## src/rtl/bcd_serial_collector_if.sv

```systemverilog
// Serial BCD bit stream in, reassembled digit and packed number out.
interface bcd_serial_collector_if #(
  parameter int unsigned DIGITS = 4
);
  logic                  Bit_In;
  logic                  Bit_Valid;
  logic [1:0]            Phase;
  logic [3:0]            Digit;
  logic                  Digit_Valid;
  logic                  Digit_Err;
  logic                  Err_Sticky;
  logic [4*DIGITS-1:0]   Number;
  logic                  Number_Valid;

  // Upstream side: drives the serial bits, observes the collector.
  modport master (
    output Bit_In, Bit_Valid,
    input  Phase, Digit, Digit_Valid, Digit_Err, Err_Sticky, Number, Number_Valid
  );

  // Collector side.
  modport slave (
    input  Bit_In, Bit_Valid,
    output Phase, Digit, Digit_Valid, Digit_Err, Err_Sticky, Number, Number_Valid
  );
endinterface

```

## src/rtl/bcd_serial_collector.sv

```systemverilog
// Collects LSB-first serial BCD digits, flags non-BCD codes and packs
// DIGITS consecutive valid digits into a multi-digit number.
module bcd_serial_collector #(
  parameter int unsigned DIGITS = 4
) (
  input logic                   Clk,
  input logic                   Rst,
  bcd_serial_collector_if.slave bus_io
);

  localparam int unsigned NumW = 4 * DIGITS;
  localparam int unsigned CntW = $clog2(DIGITS + 1);

  typedef enum logic [1:0] {StB0, StB1, StB2, StB3} phase_e;

  phase_e            phase_q, phase_d;
  logic [2:0]        hold_q, hold_d;
  logic [3:0]        digit_q, digit_d;
  logic              digit_valid_q, digit_valid_d;
  logic              digit_err_q, digit_err_d;
  logic              err_sticky_q, err_sticky_d;
  logic [NumW-1:0]   number_q, number_d;
  logic              number_valid_q, number_valid_d;
  logic [CntW-1:0]   cnt_q, cnt_d;
  logic [3:0]        comp_digit;

  // Digit as it completes on the B3 accepting edge.
  assign comp_digit = {bus_io.Bit_In, hold_q};

  // Next-state: bit capture, digit completion, validity check and packing.
  always_comb begin
    phase_d        = phase_q;
    hold_d         = hold_q;
    digit_d        = digit_q;
    digit_valid_d  = 1'b0;
    digit_err_d    = 1'b0;
    err_sticky_d   = err_sticky_q;
    number_d       = number_q;
    number_valid_d = 1'b0;
    cnt_d          = cnt_q;

    if (bus_io.Bit_Valid) begin
      unique case (phase_q)
        StB0: begin
          hold_d[0] = bus_io.Bit_In;
          phase_d   = StB1;
        end
        StB1: begin
          hold_d[1] = bus_io.Bit_In;
          phase_d   = StB2;
        end
        StB2: begin
          hold_d[2] = bus_io.Bit_In;
          phase_d   = StB3;
        end
        StB3: begin
          phase_d       = StB0;
          digit_d       = comp_digit;
          digit_valid_d = 1'b1;
          if (comp_digit > 4'd9) begin
            // A bad code breaks the run of consecutive digits.
            digit_err_d  = 1'b1;
            err_sticky_d = 1'b1;
            cnt_d        = '0;
          end else begin
            // Truncating the concatenation drops the oldest digit.
            number_d = NumW'({number_q, comp_digit});
            if (cnt_q == CntW'(DIGITS - 1)) begin
              number_valid_d = 1'b1;
              cnt_d          = '0;
            end else begin
              cnt_d = cnt_q + 1'b1;
            end
          end
        end
        default: phase_d = StB0;
      endcase
    end
  end

  // State and registered outputs; synchronous active-low reset.
  always_ff @(posedge Clk) begin
    if (!Rst) begin
      phase_q        <= StB0;
      hold_q         <= '0;
      digit_q        <= '0;
      digit_valid_q  <= 1'b0;
      digit_err_q    <= 1'b0;
      err_sticky_q   <= 1'b0;
      number_q       <= '0;
      number_valid_q <= 1'b0;
      cnt_q          <= '0;
    end else begin
      phase_q        <= phase_d;
      hold_q         <= hold_d;
      digit_q        <= digit_d;
      digit_valid_q  <= digit_valid_d;
      digit_err_q    <= digit_err_d;
      err_sticky_q   <= err_sticky_d;
      number_q       <= number_d;
      number_valid_q <= number_valid_d;
      cnt_q          <= cnt_d;
    end
  end

  assign bus_io.Phase        = phase_q;
  assign bus_io.Digit        = digit_q;
  assign bus_io.Digit_Valid  = digit_valid_q;
  assign bus_io.Digit_Err    = digit_err_q;
  assign bus_io.Err_Sticky   = err_sticky_q;
  assign bus_io.Number       = number_q;
  assign bus_io.Number_Valid = number_valid_q;

endmodule

```

## src/flat_wrapper.sv

```systemverilog
// flat-port wrapper written by rule: the top's interface ports become plain ports
module bcd_serial_collector_flat 
#(
  parameter int unsigned DIGITS = 4
)
  (Clk, Rst, bus_io_Bit_In, bus_io_Bit_Valid, bus_io_Phase, bus_io_Digit, bus_io_Digit_Valid, bus_io_Digit_Err, bus_io_Err_Sticky, bus_io_Number, bus_io_Number_Valid);
  bcd_serial_collector_if #(.DIGITS(DIGITS)) bus_io_i ();
  input logic Clk;
  input logic Rst;
  input wire logic [$bits(bus_io_i.Bit_In)-1:0] bus_io_Bit_In;
  input wire logic [$bits(bus_io_i.Bit_Valid)-1:0] bus_io_Bit_Valid;
  output wire logic [$bits(bus_io_i.Phase)-1:0] bus_io_Phase;
  output wire logic [$bits(bus_io_i.Digit)-1:0] bus_io_Digit;
  output wire logic [$bits(bus_io_i.Digit_Valid)-1:0] bus_io_Digit_Valid;
  output wire logic [$bits(bus_io_i.Digit_Err)-1:0] bus_io_Digit_Err;
  output wire logic [$bits(bus_io_i.Err_Sticky)-1:0] bus_io_Err_Sticky;
  output wire logic [$bits(bus_io_i.Number)-1:0] bus_io_Number;
  output wire logic [$bits(bus_io_i.Number_Valid)-1:0] bus_io_Number_Valid;
  assign bus_io_i.Bit_In = bus_io_Bit_In;
  assign bus_io_i.Bit_Valid = bus_io_Bit_Valid;
  assign bus_io_Phase = bus_io_i.Phase;
  assign bus_io_Digit = bus_io_i.Digit;
  assign bus_io_Digit_Valid = bus_io_i.Digit_Valid;
  assign bus_io_Digit_Err = bus_io_i.Digit_Err;
  assign bus_io_Err_Sticky = bus_io_i.Err_Sticky;
  assign bus_io_Number = bus_io_i.Number;
  assign bus_io_Number_Valid = bus_io_i.Number_Valid;
  bcd_serial_collector #(.DIGITS(DIGITS)) u_core (.Clk(Clk), .Rst(Rst), .bus_io(bus_io_i));
endmodule
```

## config.mk

```make
export PLATFORM = ihp-sg13g2
export DESIGN_NAME = bcd_serial_collector_flat
export DESIGN_NICKNAME = d
export VERILOG_FILES = /design/src/rtl/bcd_serial_collector_if.sv /design/src/rtl/bcd_serial_collector.sv /design/src/flat_wrapper.sv
export SDC_FILE = /design/constraint.sdc
export NUM_CORES = 1
export LEC_CHECK = 0
export BUFFER_PORTS_ARGS = -buffer_cell sg13g2_buf_1
export CORE_MARGIN = 20
export CORE_UTILIZATION = 43
export CTS_BUF_LIST = sg13g2_buf_8
export CTS_CLUSTER_DIAMETER = 80
export DETAILED_ROUTE_END_ITERATION = 8
export PLACE_DENSITY = 0.65
export SKIP_CTS_REPAIR_TIMING = 1
export SLEW_MARGIN = 25
export SYNTH_ARGS = -nofsm -noshare
export SYNTH_HDL_FRONTEND = slang
export SYNTH_SLANG_ARGS = --single-unit
export TNS_END_PERCENT = 1
```

## constraint.sdc

```tcl
create_clock -name Clk -period 2.54 [get_ports Clk]
set_input_delay 0 -clock Clk [delete_from_list [all_inputs] [get_ports Clk]]
set_output_delay 0 -clock Clk [all_outputs]
set_load 0.1 [all_outputs]
```

# Word-level counts from Yosys, hierarchy flattened
# Index checks and enable logic that the tools add are counted.
[classes]
n_eq_ne = 4
bitwise = 4
addsub = 1
n_mux = 6
n_reduce_logical = 10
order_cmp = 1
[op_table]
columns = ["operator", "n"]
rows = [
  ["AND reduction 2 bit", 5],
  ["AND reduction 3 bit", 3],
  ["one-hot mux 2 bit (4 select lines)", 1],
  ["2-to-1 mux 3 bit", 2],
  ["equality test 2 bit, second input constant", 2],
  ["greater-than comparator 4 bit, second input constant", 1],
  ["inverter 1 bit", 4],
  ["OR reduction 4 bit", 1],
  ["adder 3 x 1 -> 3 bit, second input constant", 1],
  ["equality test 3 x 2 -> 1 bit, second input constant", 1],
  ["2-to-1 mux 1 bit", 3],
  ["equality test 2 x 1 -> 1 bit, second input constant", 1],
  ["zero test 2 bit", 1],
]
[totals]
output_inout_bits = 26
inputBits = 4
elab_cells = 37
reg_bits = 32

# Logic depth before layout (Yosys ltp)
# Gate-level depths: netlist of the first run.
[logic_depth]
ltp_word = 3
mapped_depth = 6
depth_no_buf = 3

# Worst setup path before layout of the first run
# OpenSTA, ideal clock, no wires.
[synth_path]
kind = "register -> register"
startpoint = "register u_core.phase_q[1], in the netlist u_core.bus_io.Phase[1]"
endpoint = "register u_core.number_q[10], in the netlist u_core.bus_io.Number[10]"
slack_ps = 1219
synth_period_minus_slack_ps = 1321
setup_time_ps = 122
t_required_ps = 2418
arrival_ps = 1199
path_stages_with_launch = 7
n_path_buf = 3
cell_sequence = "dfrbpq_1 -> and3_1 -> buf_8 -> and2_2 -> buf_8 -> buf_16 -> mux2_1"
[synth_via]
elab_chain_len = 2
[synth_lines]
columns = ["item", "line", "rtl"]
rows = [
  ["start, declared", "bcd_serial_collector.sv:16", "phase_e phase_q, phase_d;"],
  ["start signal, assigned", "bcd_serial_collector.sv:84", "phase_q <= StB0;"],
  ["start signal, assigned", "bcd_serial_collector.sv:94", "phase_q <= phase_d;"],
  ["equality test 2 bit", "bcd_serial_collector.sv:43", "unique case (phase_q)"],
  ["AND reduction 3 bit (no line)", "-", ""],
  ["end signal, assigned", "bcd_serial_collector.sv:100", "number_q <= number_d;"],
  ["end, declared", "bcd_serial_collector.sv:22", "logic [NumW-1:0] number_q, number_d;"],
]
# No other way between the ends.
# A chain may end at the register's enable or synchronous reset.

# Worst setup path in the final report of the first run
[layout_path]
startpoint = "register u_core.hold_q[1]"
endpoint = "register u_core.number_q[9], in the netlist u_core.bus_io.Number[9]"
[layout_via]
elab_chain_len = 3
[layout_lines]
columns = ["item", "line", "rtl"]
rows = [
  ["start, declared", "bcd_serial_collector.sv:17", "logic [2:0] hold_q, hold_d;"],
  ["start signal, assigned", "bcd_serial_collector.sv:95", "hold_q <= hold_d;"],
  ["greater-than comparator 4 bit", "bcd_serial_collector.sv:60", "if (comp_digit > 4'd9) begin"],
  ["inverter 1 bit (no line)", "-", ""],
  ["AND reduction 3 bit (no line)", "-", ""],
]
# No other way between the ends.

==> impl_metrics.ini, run 1 <==
[run_status]
run_status = finished clean

[critical_path]
timing.critical_path.arrival_ns = 1.30
rr_worst_depth = 4
critical_path_buf_inv_count = 1
crit_path_start = u_core.hold_q[1]
worst_setup_path_start_kind = flip-flop
worstReg2RegEnd = u_core.bus_io.Number[9]
worst-endpoint-required_ns = 2.59
critPathCapture = u_core.bus_io.Number[9]
path_cells = o21ai_1 -> and2_2 -> buf_1 -> mux2_1
setup.reg_to_reg.worst_slack_ns = 1.29
critical_path.endpoint_type = flip-flop
critical_path.slowest_cell = sg13g2_o21ai_1
critical_path.max_fanout = 7
r2r-start = u_core.hold_q[1]
logic_depth_of_the_worst_setup_path_including_buffers = 4
crit_family = compound AO/OA/AOI/OAI gates
criticalPathCategory = reg2reg
cpPeakStageDelay_ns = 0.27

[finish]
register_area_um2 = 1570
antenna_cells_inserted = 0
share_of_layout_cells_above_drive_strength_1_pct = 4.81
fillCellCount = 342
multiInputGateArea_um2 = 902
area_delta_synth_final_pct = 21.2
num-nets-final = 214

[routing]
drt_pass1_iterations = 4
finalWirelength_um = 4460
remaining_drc_errors = 0
detail_route.wirelength.metal2_um = 2620
num_vias = 1074
wl_metal4_um = 0
initialDrtViolationCount = 36
viasPerCell = 5.16
drt-wirelength-per-cell_um = 21.5
ant_nets = 0
wl_metal3_um = 1840

[floorplan]
fp-row-count = 20
initial_core_util_pct = 45.1
num_io_pins = 30
tapcell.inserted = 0
die_area_um2 = 14100
chipHeight_um = 119
design.core.area_um2 = 5910
chipWidth_um = 119

[clock_network]
cts-htree-levels = 3
worst_skew_pair.late_latency_ns = 0.17
clock_tree_from_tritoncts = built
worst_case_clock_buffer_depth = 2
root_buffer = sg13g2_buf_8
clkTransAtPathRegs_ns = 0.03
number_of_buffers_created_by_cts = 9
clock_sinks = 32

[sta]
worst_slew_pin_slew_ns = 0.426
drv_fanout = 0
maxClockFrequency_mhz = 797
final-hold-violation-count = 0
clock_skew_ns = 0.00280
finalSetupTns_ns = 0
final_critical_delay_including_setup_and_external_delays_ns = 1.25
pins_over_slew_limit = 0
rsz_0062_raised_after_global_routing = false
hold_ws_ns = 0.0890
final_count_of_negative_setup_slack_endpoints = 0
period_share_pct = 49.4
worst_case_headroom_to_the_max_slew_limit_pct = 83.0

[global_routing]
grt_util_all_layers_pct = 4.81
grt-ovfl-total = 0
antenna_violations_before_repair = 0
grt_first_pass_wirelength_um = 7190
via_count_of_the_first_global_routing_pass = 1162
grt_start_max_net_pins = 9

[logic_synthesis]
synthesis.area_per_instance_um2 = 19.0
synthesis.yosys.warnings = 1
seq_area_frac_synth_pct = 58.8
netlist_instances = 140
synth.ff_latch_count = 32
synthDistinctLibCells = 25
mappedNetlistArea_um2 = 2670

[pwr]
switching_share_pct = 14.9
total_leakage_power_nw = 179
power.internal_uw = 956
peakVddDrop_v = 0.00418
total_switching_power_uw = 168
powerDensity_nw_per_um2 = 348
register_share_of_total_power_pct = 61.6
p_clk_share_pct = 35.2
power_frac_comb_pct = 3.1

[flow_run]
cap_violations = 0

[place]
io_buffers = 29
gp_routability_congestion = 0.482
dp_hpwl_um = 3600

[worst_hold_path]
hold_path_class = in2reg
power by group through the flow:
stage | Combinational (mW) | Sequential [mW] | Clock [mW]
finish | 0.0354 | 0.692 | 0.396
global route | 0.0396 | 0.693 | 0.425
CTS | 0.0349 | 0.692 | 0.404
detailed placement | 0.0348 | 0.698 | 0
global placement | 0.0339 | 0.697 | 0
floorplan | 0.0196 | 0.706 | 0
worst min-delay path, cell delays in order:
cell and delay (ns):
sg13g2_buf_1 0.10, sg13g2_nand2_1 0.06, sg13g2_o21ai_1 0.05
Yosys cell counts:
library cell     instances  area, um2
sg13g2_dfrbpq_1         32       1570
sg13g2_nand2_1          18        131
sg13g2_and2_1           14        127
sg13g2_a21oi_1          13        118
sg13g2_mux2_1           11        200
sg13g2_inv_1             9       49.0
sg13g2_o21ai_1           8       72.6
sg13g2_nand3_1           5       45.4
sg13g2_nor2_1            5       36.3
sg13g2_buf_1             4       29.0
sg13g2_nand3b_1          3       38.1
sg13g2_a221oi_1          2       29.0
sg13g2_buf_2             2       18.1
sg13g2_buf_8             2       47.2
sg13g2_nand2b_1          2       18.1
sg13g2_a22oi_1           1       10.8
sg13g2_and2_2            1       10.9
sg13g2_and3_1            1       12.7
sg13g2_buf_16            1       45.4
sg13g2_nand4_1           1       10.9
sg13g2_nor2b_1           1       9.07
sg13g2_nor3_1            1       9.07
sg13g2_nor4_1            1       10.9
sg13g2_or3_1             1       12.7
sg13g2_tiehi             1       7.26
area by class of cell:
class | instances | share of cell area (%)
clock buffers | 9 | 6.57
multi-input cells | 89 | 27.9
inverters | 9 | 1.52
flip-flops and latches | 32 | 48.5
tie cells | 32 | 7.19
repair buffers | 37 | 8.31
sequential cells by signal, summed over array words and instances (netlist names):
| signal | flops |
|---|---|
| u_core.bus_io.Number | 16 |
| u_core.bus_io.Digit | 4 |
| u_core.cnt_q | 3 |
| u_core.hold_q | 3 |
| u_core.bus_io.Phase | 2 |
| u_core.bus_io.Digit_Err | 1 |
| u_core.bus_io.Digit_Valid | 1 |
| u_core.bus_io.Err_Sticky | 1 |
| u_core.bus_io.Number_Valid | 1 |
through the flow:
stage / total power [mW] / area, um2 / worst slack, ns / util, % / std cells
floorplan: 0.725 / 2890 / 1.22 / - / 171
global placement: 0.731 / 3020 / 1.39 / 51.0 / 199
detailed placement: 0.733 / 3020 / 1.29 / 51.0 / 199
CTS: 1.13 / 3230 / 1.28 / 54.6 / 208
global route: 1.16 / 3230 / 1.21 / 54.6 / 208
finish: 1.12 / 3230 / 1.29 / 54.6 / 208
per-layer routing:
layer   part of all wire (%)  vias up  GRT usage, %
Metal5                     0        -             0
Metal3                    41        0          7.32
Metal4                     0        0             0
Metal2                    59      475          12.6
Metal1                     -      599             -
worst min-delay path by stage:
stage / startpoint / end / slack, ns / cells after the start
3_3_place_gp: u_core.cnt_q[2] / u_core.bus_io.Number_Valid / 0.25 / 1
2_1_floorplan: bus_io_Bit_In / u_core.bus_io.Digit[3] / 0.11 / 2
6_report: Rst / u_core.bus_io.Number[15] / 0.09 / 3
3_5_place_dp: u_core.cnt_q[2] / u_core.bus_io.Number_Valid / 0.25 / 1
4_1_cts: Rst / u_core.bus_io.Number[15] / 0.08 / 3
5_1_grt: Rst / u_core.bus_io.Number[15] / 0.1 / 3
cell families after synthesis:
family	count (synthesis)	synth area share (%)
buf+inv	18	7.08
simple gates	54	17.7
compound gates	24	8.64
mux	11	7.49
other cells	1	0.272
flops	32	58.8
cell usage in the layout (no fill, tap or decap), drive strengths merged:
cell type  netlist  layout
a221oi           2       2
nand2b           2       2
nor3             1       1
inv              9       9
nand3            5       5
buf              9      46
nor2b            1       1
nand4            1       1
and2            15      15
nor4             1       1
nand3b           3       3
mux2            11      11
nand2           18      18
o21ai            8       8
a22oi            1       1
dfrbpq          32      32
nor2             5       5
tiehi            1      32
and3             1       1
or3              1       1
a21oi           13      13
Note: power is estimated with default switching activity, not from simulation.
==> run 2, diff against run 1 <==
- clock period: 2.54 -> 1.3 ns (I/O delays scaled with it)
==> impl_metrics.ini, run 2 (synthesis results as in run 1) <==
[run_status]
run_status = finished clean

[pwr]
power.internal_mw = 1.88
total_leakage_power_nw = 174
total_switching_power_uw = 347
powerDensity_nw_per_um2 = 680
switching_share_pct = 15.6
peakVddDrop_v = 0.00367
p_clk_share_pct = 36.2
power_frac_comb_pct = 3.2
register_share_of_total_power_pct = 60.6

[routing]
wl_metal4_um = 42
drt-wirelength-per-cell_um = 20.5
drt_pass1_iterations = 4
initialDrtViolationCount = 67
finalWirelength_um = 4430
detail_route.wirelength.metal2_um = 2640
num_vias = 1071
remaining_drc_errors = 0
ant_nets = 0
viasPerCell = 4.96
wl_metal3_um = 1750

[finish]
area_delta_synth_final_pct = 23.2
share_of_layout_cells_above_drive_strength_1_pct = 6.02
num-nets-final = 216
largest_reg_flops = 16
layout.cells.most_common = sg13g2_buf_1
most-common-layout-cells = sg13g2_buf_1 (38), sg13g2_tiehi (32), sg13g2_dfrbpq_1 (30), sg13g2_nand2_1 (18), sg13g2_inv_1 (15)
fillCellCount = 351
antenna_cells_inserted = 0

[sta]
worst_case_headroom_to_the_max_slew_limit_pct = 83.1
rsz_0062_raised_after_global_routing = false
drv_fanout = 0
final_count_of_negative_setup_slack_endpoints = 0
final_critical_delay_including_setup_and_external_delays_ns = 1.05
worst_slew_pin_slew_ns = 0.424
maxClockFrequency_mhz = 953
final.setup.worst_slack_ns = 0.251
final-hold-violation-count = 0
clock_skew_ns = 0.00177
period_share_pct = 80.7
finalSetupTns_ns = 0
pins_over_slew_limit = 0

[floorplan]
num_io_pins = 30
tapcell.inserted = 0
chipHeight_um = 119
initial_core_util_pct = 45.1
design.core.area_um2 = 5910
fp-row-count = 20
die_area_um2 = 14100
chipWidth_um = 119

[global_routing]
grt-ovfl-total = 0
grt_util_all_layers_pct = 4.80
antenna_violations_before_repair = 0
grt_first_pass_wirelength_um = 7260
via_count_of_the_first_global_routing_pass = 1168
grt_start_max_net_pins = 9

[worst_hold_path]
hold_path_class = in2reg

[critical_path]
worst_setup_path_start_kind = flip-flop
critical_path.max_fanout = 8
critical_path.endpoint_type = flip-flop
worst-endpoint-required_ns = 1.35
timing.critical_path.arrival_ns = 1.10
criticalPathCategory = reg2reg

[place]
dp_hpwl_um = 3550
gp_routability_congestion = 0.490
io_buffers = 29
dp_slack_ns = 0.237

[clock_network]
worst_case_clock_buffer_depth = 2
worst_skew_pair.late_latency_ns = 0.17
clkTransAtPathRegs_ns = 0.03
cts-htree-levels = 3
number_of_buffers_created_by_cts = 9
clock_tree_from_tritoncts = built
clock_sinks = 32
root_buffer = sg13g2_buf_8

[flow_run]
cap_violations = 0
## run 2: changes by cell type in the layout (fill, tap and decap cells not counted)
cell	before	now
sg13g2_buf_1	37	38
sg13g2_dfrbpq_1	32	30
sg13g2_dfrbpq_2	0	2
sg13g2_inv_1	9	15
sg13g2_buf_2	0	1
## run 2: cell type report
class	count	area, um2	area share, %
Tie cell	32	232	7.07
Timing Repair Buffer	39	285	8.67
Clock buffer	9	212	6.46
Inverter	9	49.0	1.49
Sequential cell	32	1570	47.8
Clock inverter	6	32.7	0.994
Multi-Input combinational cell	89	902	27.5
## run 2: worst paths after layout
path | cells after the start | slack [ns] | endpoint | start
hold reg to reg | 1 | 0.26 | u_core.bus_io.Number_Valid | u_core.cnt_q[2]
setup reg to reg | 4 | 0.25 | u_core.bus_io.Number[0] | u_core.bus_io.Phase[1]
hold / removal | 3 | 0.12 | u_core.bus_io.Digit[3] | bus_io_Bit_In
setup / recovery | 4 | 0.25 | u_core.bus_io.Number[0] | u_core.bus_io.Phase[1]
## run 2: worst max-delay path, stage by stage (launching register included)
cell and delay (ns):
sg13g2_dfrbpq_2 0.21, sg13g2_and3_1 0.19, sg13g2_and2_2 0.19, sg13g2_buf_2 0.16, sg13g2_mux2_1 0.18
## run 2: routing by layer
| metal | share of wire (%) | global-route usage (%) |
|---|---|---|
| Metal5 | 0 | 0 |
| Metal4 | 0.95 | 0 |
| Metal3 | 39 | 6.81 |
| Metal2 | 60 | 13.3 |
## run 2: per-stage QoR
step	utilization [%]	instance area (um2)	power, mW	hold WS, ns	instances
final	55.5	3280	2.23	0.118	216
after global routing	55.5	3280	2.30	0.129	216
after CTS	55.5	3280	2.24	0.111	216
after detailed placement	51.4	3040	1.43	0.256	201
after global placement	51.4	3040	1.43	0.257	201
after floorplan	-	2890	1.42	0.106	171
## run 2: power groups by stage
| stage | registers, mW | clock network [mW] | logic [mW] |
|---|---|---|---|
| 2_1_floorplan | 1.38 | 0 | 0.0381 |
| 3_3_place_gp | 1.36 | 0 | 0.0677 |
| 3_5_place_dp | 1.36 | 0 | 0.0704 |
| 4_1_cts | 1.35 | 0.820 | 0.0706 |
| 5_1_grt | 1.35 | 0.863 | 0.0798 |
| 6_report | 1.35 | 0.807 | 0.0711 |
